`config.mk`:
```
export PLATFORM = asap7
export DESIGN_NAME = video_pattern_tx
export DESIGN_NICKNAME = d
export VERILOG_FILES = /design/src/rtl/video_stream_pkg.sv /design/src/rtl/video_pattern_tx.sv
export SDC_FILE = /design/constraint.sdc
export NUM_CORES = 1
export LEC_CHECK = 0
export ABC_AREA = 1
export BUFFER_PORTS_ARGS = -buffer_cell BUFx2_ASAP7_75t_R
export CORE_MARGIN = 1.5
export CORE_UTILIZATION = 53
export CORNER = TC
export DETAILED_ROUTE_END_ITERATION = 16
export HOLD_SLACK_MARGIN = 6.0
export PLACE_DENSITY = 0.73
export SLEW_MARGIN = 0
export SYNTH_ARGS = -nofsm -noshare
export SYNTH_HDL_FRONTEND = slang
export SYNTH_SLANG_ARGS = --single-unit
```
`constraint.sdc`:
```
# times in ps, capacitances in fF
create_clock -name clk -period 1025 [get_ports clk]
set_input_delay 153.75 -clock clk [delete_from_list [all_inputs] [get_ports clk]]
set_output_delay 153.75 -clock clk [all_outputs]
set_load 0.5 [all_outputs]
```
`src/rtl/video_stream_pkg.sv`:
```
`default_nettype none
// ============================================================================
// Module      : video_stream_pkg
// Description : Shared definitions for the sparse pixel-stream blocks:
//               generator state encoding, pattern codes and coordinate width.
// Ports       : none (package)
// Revision    : 1.0 - initial release
// ============================================================================
package video_stream_pkg;

    // Width of x/y coordinates, frame counter and pattern arithmetic.
    localparam int COORD_W = 16;

    typedef enum logic [1:0] {
        IDLE   = 2'd0,
        ACTIVE = 2'd1,
        HBLANK = 2'd2,
        VBLANK = 2'd3
    } state_t;

    typedef enum logic [1:0] {
        PAT_HRAMP = 2'd0,
        PAT_VRAMP = 2'd1,
        PAT_CHECK = 2'd2,
        PAT_DIAG  = 2'd3
    } pattern_t;

endpackage
`default_nettype wire

```
`src/rtl/video_pattern_tx.sv`:
```
`default_nettype none
// ============================================================================
// Module      : video_pattern_tx
// Description : Synthetic frame generator for the sparse pixel-stream
//               protocol. Emits one pixel every SPARSE_OUTPUT+1 cycles with
//               de/hs/vs strobes, H_BLANK idle cycles between lines and
//               V_BLANK idle cycles after the last line of a frame.
// Ports       : clk          - sole clock
//               rst_n        - synchronous active-low reset
//               enable       - start/continue frame generation (IDLE only)
//               line_size    - pixels per line minus 1 (latched at frame start)
//               frame_lines  - lines per frame minus 1 (latched at frame start)
//               pattern_sel  - 0 h-ramp, 1 v-ramp, 2 checkerboard, 3 diagonal
//               do_o         - pixel data, valid with de_o, held otherwise
//               de_o         - pixel valid
//               hs_o         - first pixel of a line
//               vs_o         - first pixel of a frame
//               frame_done   - one-cycle pulse at the end of vertical blank
//               busy         - high in every state except IDLE
// Revision    : 1.0 - initial release
// ============================================================================
module video_pattern_tx
    import video_stream_pkg::*;
#(
    parameter int PIXEL_WIDTH   = 12,
    parameter int SPARSE_OUTPUT = 2,
    parameter int H_BLANK       = 16,
    parameter int V_BLANK       = 64
) (
    input  logic                   clk,
    input  logic                   rst_n,
    input  logic                   enable,
    input  logic [15:0]            line_size,
    input  logic [15:0]            frame_lines,
    input  logic [1:0]             pattern_sel,
    output logic [PIXEL_WIDTH-1:0] do_o,
    output logic                   de_o,
    output logic                   hs_o,
    output logic                   vs_o,
    output logic                   frame_done,
    output logic                   busy
);

    localparam int SP_W      = (SPARSE_OUTPUT > 0) ? $clog2(SPARSE_OUTPUT + 1) : 1;
    localparam int BLANK_MAX = (H_BLANK > V_BLANK) ? H_BLANK : V_BLANK;
    localparam int BL_W      = (BLANK_MAX > 1) ? $clog2(BLANK_MAX) : 1;

    localparam logic [SP_W-1:0] SP_LAST = SP_W'(SPARSE_OUTPUT);
    // Blank counters run 0..N-1; the last count triggers the state exit.
    localparam logic [BL_W-1:0] HB_LAST = BL_W'((H_BLANK > 0) ? H_BLANK - 1 : 0);
    localparam logic [BL_W-1:0] VB_LAST = BL_W'((V_BLANK > 0) ? V_BLANK - 1 : 0);

    state_t               state,      state_d;
    logic [COORD_W-1:0]   x,          x_d;
    logic [COORD_W-1:0]   y,          y_d;
    logic [SP_W-1:0]      cnt_sparse, cnt_sparse_d;
    logic [BL_W-1:0]      blank_cnt,  blank_cnt_d;
    logic [COORD_W-1:0]   frame_cnt,  frame_cnt_d;
    logic [15:0]          ls_q,       ls_d;
    logic [15:0]          fl_q,       fl_d;
    pattern_t             pat_q,      pat_d;

    logic [PIXEL_WIDTH-1:0] do_d;
    logic                   de_d, hs_d, vs_d, done_d, busy_d;

    // Pattern mux: arithmetic in coordinate width, truncated to pixel width.
    function automatic logic [PIXEL_WIDTH-1:0] pattern_pixel(
        input pattern_t           sel,
        input logic [COORD_W-1:0] px,
        input logic [COORD_W-1:0] py,
        input logic [COORD_W-1:0] fc
    );
        logic [COORD_W-1:0] v;
        v = '0;
        case (sel)
            PAT_HRAMP: v = px;
            PAT_VRAMP: v = py;
            PAT_DIAG:  v = px + py + fc;
            default:   v = '0;
        endcase
        if (sel == PAT_CHECK) begin
            return {PIXEL_WIDTH{px[3] ^ py[3]}};
        end
        return PIXEL_WIDTH'(v);
    endfunction

    always_comb begin
        state_d      = state;
        x_d          = x;
        y_d          = y;
        cnt_sparse_d = cnt_sparse;
        blank_cnt_d  = blank_cnt;
        frame_cnt_d  = frame_cnt;
        ls_d         = ls_q;
        fl_d         = fl_q;
        pat_d        = pat_q;
        do_d         = do_o;
        de_d         = 1'b0;
        hs_d         = 1'b0;
        vs_d         = 1'b0;
        done_d       = 1'b0;

        case (state)
            IDLE: begin
                if (enable) begin
                    ls_d         = line_size;
                    fl_d         = frame_lines;
                    pat_d        = pattern_t'(pattern_sel);
                    x_d          = '0;
                    y_d          = '0;
                    cnt_sparse_d = '0;
                    state_d      = ACTIVE;
                end
            end

            ACTIVE: begin
                if (cnt_sparse == SP_LAST) begin
                    cnt_sparse_d = '0;
                    de_d         = 1'b1;
                    hs_d         = (x == '0);
                    vs_d         = (x == '0) && (y == '0);
                    do_d         = pattern_pixel(pat_q, x, y, frame_cnt);
                    x_d          = x + 16'd1;
                    if (x == ls_q) begin
                        blank_cnt_d = '0;
                        if (y == fl_q) begin
                            if (V_BLANK == 0) begin
                                done_d      = 1'b1;
                                frame_cnt_d = frame_cnt + 16'd1;
                                state_d     = IDLE;
                            end else begin
                                state_d = VBLANK;
                            end
                        end else if (H_BLANK == 0) begin
                            // No horizontal blank: start the next line at once.
                            x_d = '0;
                            y_d = y + 16'd1;
                        end else begin
                            state_d = HBLANK;
                        end
                    end
                end else begin
                    cnt_sparse_d = cnt_sparse + 1'b1;
                end
            end

            HBLANK: begin
                if (blank_cnt == HB_LAST) begin
                    x_d          = '0;
                    y_d          = y + 16'd1;
                    cnt_sparse_d = '0;
                    state_d      = ACTIVE;
                end else begin
                    blank_cnt_d = blank_cnt + 1'b1;
                end
            end

            VBLANK: begin
                if (blank_cnt == VB_LAST) begin
                    done_d      = 1'b1;
                    frame_cnt_d = frame_cnt + 16'd1;
                    state_d     = IDLE;
                end else begin
                    blank_cnt_d = blank_cnt + 1'b1;
                end
            end

            default: state_d = IDLE;
        endcase

        // Registered from the next state so busy tracks the state exactly.
        busy_d = (state_d != IDLE);
    end

    always_ff @(posedge clk) begin
        if (!rst_n) begin
            state      <= IDLE;
            x          <= '0;
            y          <= '0;
            cnt_sparse <= '0;
            blank_cnt  <= '0;
            frame_cnt  <= '0;
            ls_q       <= '0;
            fl_q       <= '0;
            pat_q      <= PAT_HRAMP;
            do_o       <= '0;
            de_o       <= 1'b0;
            hs_o       <= 1'b0;
            vs_o       <= 1'b0;
            frame_done <= 1'b0;
            busy       <= 1'b0;
        end else begin
            state      <= state_d;
            x          <= x_d;
            y          <= y_d;
            cnt_sparse <= cnt_sparse_d;
            blank_cnt  <= blank_cnt_d;
            frame_cnt  <= frame_cnt_d;
            ls_q       <= ls_d;
            fl_q       <= fl_d;
            pat_q      <= pat_d;
            do_o       <= do_d;
            de_o       <= de_d;
            hs_o       <= hs_d;
            vs_o       <= vs_d;
            frame_done <= done_d;
            busy       <= busy_d;
        end
    end

endmodule
`default_nettype wire

```
# After elaboration in Yosys (flattened, before gate mapping)
# Cells that the tools add are included.
# totals
inputBits,37
out_inout_bits,17
register_bits,109
wordCells,89
# op_classes
add_sub_neg,7
mux,30
bitwise_logic,1
n_eq_ne,17
reduce_logical,19
# op_table
op,count
16-bit 2-to-1 mux,4
16-bit by 1-bit adder with 16-bit output (second input constant),3
16-bit case mux with 3 select lines,1
12-bit case mux with 3 select lines,1
16-bit == test,2
16-bit zero test,2
16-bit case mux with 2 select lines,1
12-bit adder,2
12-bit 2-to-1 mux,2
6-bit 2-to-1 mux,4
6-bit case mux with 3 select lines,1
2-bit 2-to-1 mux,8
2-bit != test (second input constant),6
2-bit == test (second input constant),5
2-bit AND reduction,5
3-bit AND reduction,3
2-bit case mux with 4 select lines,1
6-bit by 1-bit adder with 6-bit output (second input constant),1
6-bit by 4-bit == test with 1-bit output (second input constant),1
6-bit == test (second input constant),1
1-bit 2-to-1 mux,6
2-bit case mux with 3 select lines,1
3-bit nonzero test,2
5-bit AND reduction,1
7 further kinds,10

# Longest topological paths before layout
# logic_depth
depth_word,6
ltp_mapped,14
depth_no_buf,13

# Worst setup path after synthesis
# Ideal clock, no wire load.
# synth_path
path_type,register to register
startpoint,reg y[2]
endpoint,reg do_o[9]
path_buffers,0
setup_time_ps,20.9
path_slack_ps,587.9
arrival_time_ps,416.2
period_less_slack_ps,437.1
path_stages_with_launch,11
required_ps,1004.1
cell_sequence,DFFHQNx1 INVx1 FAx1 FAx1 INVx1 OA21x2 OAI21x1 OAI21x1 NOR2x1 OAI21x1 AOI21x1
# synth_between
elab_chain_cells,4
# synth_lines
element,line_no,source
from (decl),video_pattern_tx.sv:55,"logic [COORD_W-1:0] y, y_d;"
from (signal assigned),video_pattern_tx.sv:195,y <= y_d;
12-bit adder (2 in series),video_pattern_tx.sv:78,PAT_DIAG: v = px + py + fc;
12-bit case mux with 3 select lines,video_pattern_tx.sv:75,case (sel)
12-bit 2-to-1 mux,video_pattern_tx.sv:84,return PIXEL_WIDTH'(v);
to (signal assigned),video_pattern_tx.sv:202,do_o <= do_d;
to (decl),video_pattern_tx.sv:36,"output logic [PIXEL_WIDTH-1:0] do_o,"
# Every way passes these cells.
# A chain may end at the register's enable or synchronous reset.

# Worst setup path after layout
# Same ends and word-level chain as after synthesis.

==> impl_metrics.py <==
metrics = {
    "timing": {
        "timing.final.ws_setup_ps": 534.4,
        "setup_tns_ps": 0,
        "period_needed_ps": 490.6,
        "maxSlewHeadroom_pct": 13.48,
        "setup_viol": 0,
        "grt_setup_unrepaired": "no",
        "post-route-period-util_pct": 47.86,
        "fmax_mhz": 2038,
        "skew_ps": 6.195,
        "drv_slew": 0,
        "finalHoldViolations": 0,
        "worstMarginPinSlew_ps": 276.9,
    },
    "grt": {
        "grt_start_max_net_pins": 66,
        "grt-ovfl-total": 0,
        "grt_pass1_wl_um": 3099,
        "grt_pass1_vias": 6343,
        "grt.total_usage_pct": 8.507,
    },
    "drt": {
        "drt_iter0_drc": 129,
        "num_vias": 6593,
        "dr.pass1.iters": 4,
        "wirelength_um": 1916,
        "final_antenna_net_count": 0,
        "post_drt_wl_per_cell_um": 2.058,
        "routed_via_density": 7.082,
        "drcViolationCount": 0,
    },
    "setup_path": {
        "slowest_delay_ps": 131,
        "worstReg2RegStart": "y[2]",
        "required_ps": 1079,
        "r2r_cells": 10,
        "arrival_ps": 545,
        "worstPathMaxFanout": 5,
        "critPathTopFamily": "adder cells",
        "rrSetupSlack_ps": 534,
        "worstReg2RegEnd": "do_o[9]",
        "critPathLaunchType": "flop",
        "crit_buf_inv": 2,
        "worstPathCellList": "INVx1 -> FAx1 -> FAx1 -> INVx1 -> OA21x2 -> OAI21x1 -> OAI21x1 -> NOR2x1 -> OAI21x1 -> AOI21x1",
        "crit_type": "reg2reg",
        "slowest_stage": "FAx1",
        "cp-end-kind": "flop",
        "critPathMostFrequentCell": "OAI21x1",
    },
    "synth": {
        "ys_ff_latch": 105,
        "synth_cell_types": 38,
        "synth-async-reset-ratio_pct": 0,
        "yosys-top-cells-area": "DFFHQNx1 (31%), NAND2x1 (8.2%), NOR2x1 (5.8%), AOI21x1 (5.7%), INVx1 (4.8%)",
        "netlist.area_leader.share_pct": 31.06,
        "synthCells": 791,
        "syn_area_per_cell_um2": 0.1246,
        "yosys.area.top_type": "DFFHQNx1",
        "synth_area_um2": 98.58,
        "synth_nets": 840,
        "yosysWarningCount": 1,
        "seq_area_frac_synth_pct": 31.06,
        "synthFlopType": "DFFHQNx1",
    },
    "clock_network": {
        "clkTransAtPathRegs_ps": 33,
        "cts_setup_buffers": 0,
        "numCtsBuffers": 9,
        "clkSinkCount": 105,
        "clk_root_buffer_cell": "BUFx4",
        "hold_buffers": 0,
        "ctsResizeCount": 0,
        "insertion_delay_ps": 70,
        "cts-htree-levels": 3,
        "tritoncts": "done",
        "cts_buffer_depth": 2,
    },
    "layout": {
        "fillers": 938,
        "area_delta_synth_final_pct": 6.700,
        "n_antenna_cell": 0,
        "finalNetCount": 875,
        "drive_above_1_share_pct": 28.40,
        "post-route-util_pct": 57.25,
        "fin_area_um2": 105.2,
    },
    "pwr": {
        "power_density_mw_per_mm2": 2329,
        "comb_power_share_pct": 14.7,
        "switchingPower_w": 0.00007027,
        "p_sw_share_pct": 28.69,
        "clock_power_share_pct": 31.7,
        "power_frac_seq_pct": 53.6,
        "intPower_w": 0.0001746,
        "peakVddDrop_v": 0.0008971,
        "p_leak_nw": 92.97,
    },
    "place": {
        "port_buffers": 53,
        "preCtsSetupSlack_ps": 542.2,
        "place.gp.congestion": 0.5586,
        "dp_hpwl_um": 1526,
        "place_area_um2": 102.9,
    },
    "hold_path": {
        "hp-start": "blank_cnt[5]",
        "hold_path_class": "reg2reg",
        "min_to": "blank_cnt[5]",
        "hold_path_depth": 1,
    },
    "die": {
        "ioPinCount": 54,
        "die_w_um": 16.64,
        "dieArea_um2": 276.8,
        "num_rows": 50,
        "core_um2": 183.7,
        "die_h_um": 16.64,
        "initial_core_util_pct": 53.66,
    },
    "run": {
        "drv_cap": 0,
    },
    "run_status": {
        "status": "finished clean",
    },
}
==> state kept, by name, indices dropped and copies added, names as in the netlist, 2 cells and up <==
register    cells
do_o           12
blank_cnt       6
frame_cnt      12
ls_q           16
fl_q           16
pat_q           2
y              16
x              16
cnt_sparse      2
state           2
==> synthesized netlist by cell type (2+ instances only) <==
cell / number
DFFHQNx1: 105
NAND3x1: 17
NAND2x1: 92
OA21x2: 31
AND2x2: 24
OA211x2: 35
NAND2x2: 5
XNOR2x2: 25
AO21x1: 32
XOR2x2: 19
AND3x2: 2
INVx2: 10
BUFx4f: 2
AO22x1: 10
AND3x1: 31
NOR3x1: 9
NOR2x1: 65
AND4x1: 10
AOI211x1: 3
OAI21x1: 26
AND5x1: 3
OR3x1: 10
BUFx3: 6
BUFx2: 20
INVx1: 108
BUFx6f: 2
AOI21x1: 48
NOR2x2: 9
FAx1: 12
AOI221x1: 5
OR4x1: 8
==> per-layer routing <==
layer / track usage (%) / wire, um
M6: 0 / 0
M2: 18.49 / 706
M5: 2.193 / 59
M4: 2.094 / 158
M3: 18.23 / 991
M7: 0 / 0
==> cell type report <==
cell class,instances,area (um^2),share of cell area [%]
inverters,118,5.322,5.060
clock inverters,5,0.8019,0.7624
multi-input cells,538,60.14,57.18
repair buffers,54,3.951,3.757
well taps,100,2.916,2.772
flip-flops and latches,105,30.62,29.11
clock buffers,11,1.429,1.358
==> cell usage in the layout, fill, tap and decap left out, drive strengths merged, types with 19 or more instances in the layout <==
| master | netlist | routed |
|---|---|---|
| AOI21 | 48 | 48 |
| XOR2 | 19 | 19 |
| NAND2 | 97 | 97 |
| OAI21 | 26 | 26 |
| XNOR2 | 25 | 25 |
| BUF | 30 | 65 |
| NOR2 | 74 | 74 |
| AND3 | 34 | 34 |
| INV | 118 | 122 |
| AND2 | 24 | 24 |
| DFFHQN | 105 | 105 |
| AO21 | 32 | 32 |
| OA211 | 35 | 35 |
| OA21 | 31 | 31 |
==> how the worst max path moves through the flow <==
stage,endpoint,start,depth (start not counted),slack [ps]
finish,do_o[9],y[2],10,534
global route,do_o[9],y[2],10,512
CTS,do_o[9],y[2],10,536
detailed placement,do_o[9],y[2],10,542
global placement,y[12],enable,6,553
floorplan,do_o[9],y[2],10,588
==> through the flow <==
stage	power (W)	instances	hold WS [ps]
after floorplan	0.0001674	791	56.56
after global routing	0.0002507	931	60.85
after CTS	0.0002454	931	59.95
after detailed placement	0.0001725	915	60.83
after global placement	0.0001721	915	58.74
final	0.0002449	931	59.58
==> cells by family (layout without fill, tap and decap cells) <==
kind of cell / Yosys count / in the layout / synth area share (%)
XOR/XNOR: 44 / 44 / 7.159
adder cells (fa/ha/maj): 12 / 12 / 2.485
AO/OA/AOI/OAI: 192 / 192 / 22.11
AND/OR/NAND/NOR: 290 / 290 / 29.26
flip-flops: 105 / 105 / 31.06
buffers and inverters: 148 / 188 / 7.928
==> power by group through the flow <==
| stage | clock (W) | sequential (W) | combinational (W) |
|---|---|---|---|
| after detailed placement | 0 | 0.000137 | 0.0000357 |
| final | 0.0000777 | 0.000131 | 0.0000359 |
| after CTS | 0.0000782 | 0.000131 | 0.0000359 |
| after floorplan | 0 | 0.000135 | 0.0000320 |
| after global placement | 0 | 0.000137 | 0.0000354 |
| after global routing | 0.0000815 | 0.000132 | 0.0000376 |
(Power assumes the default switching activity.)
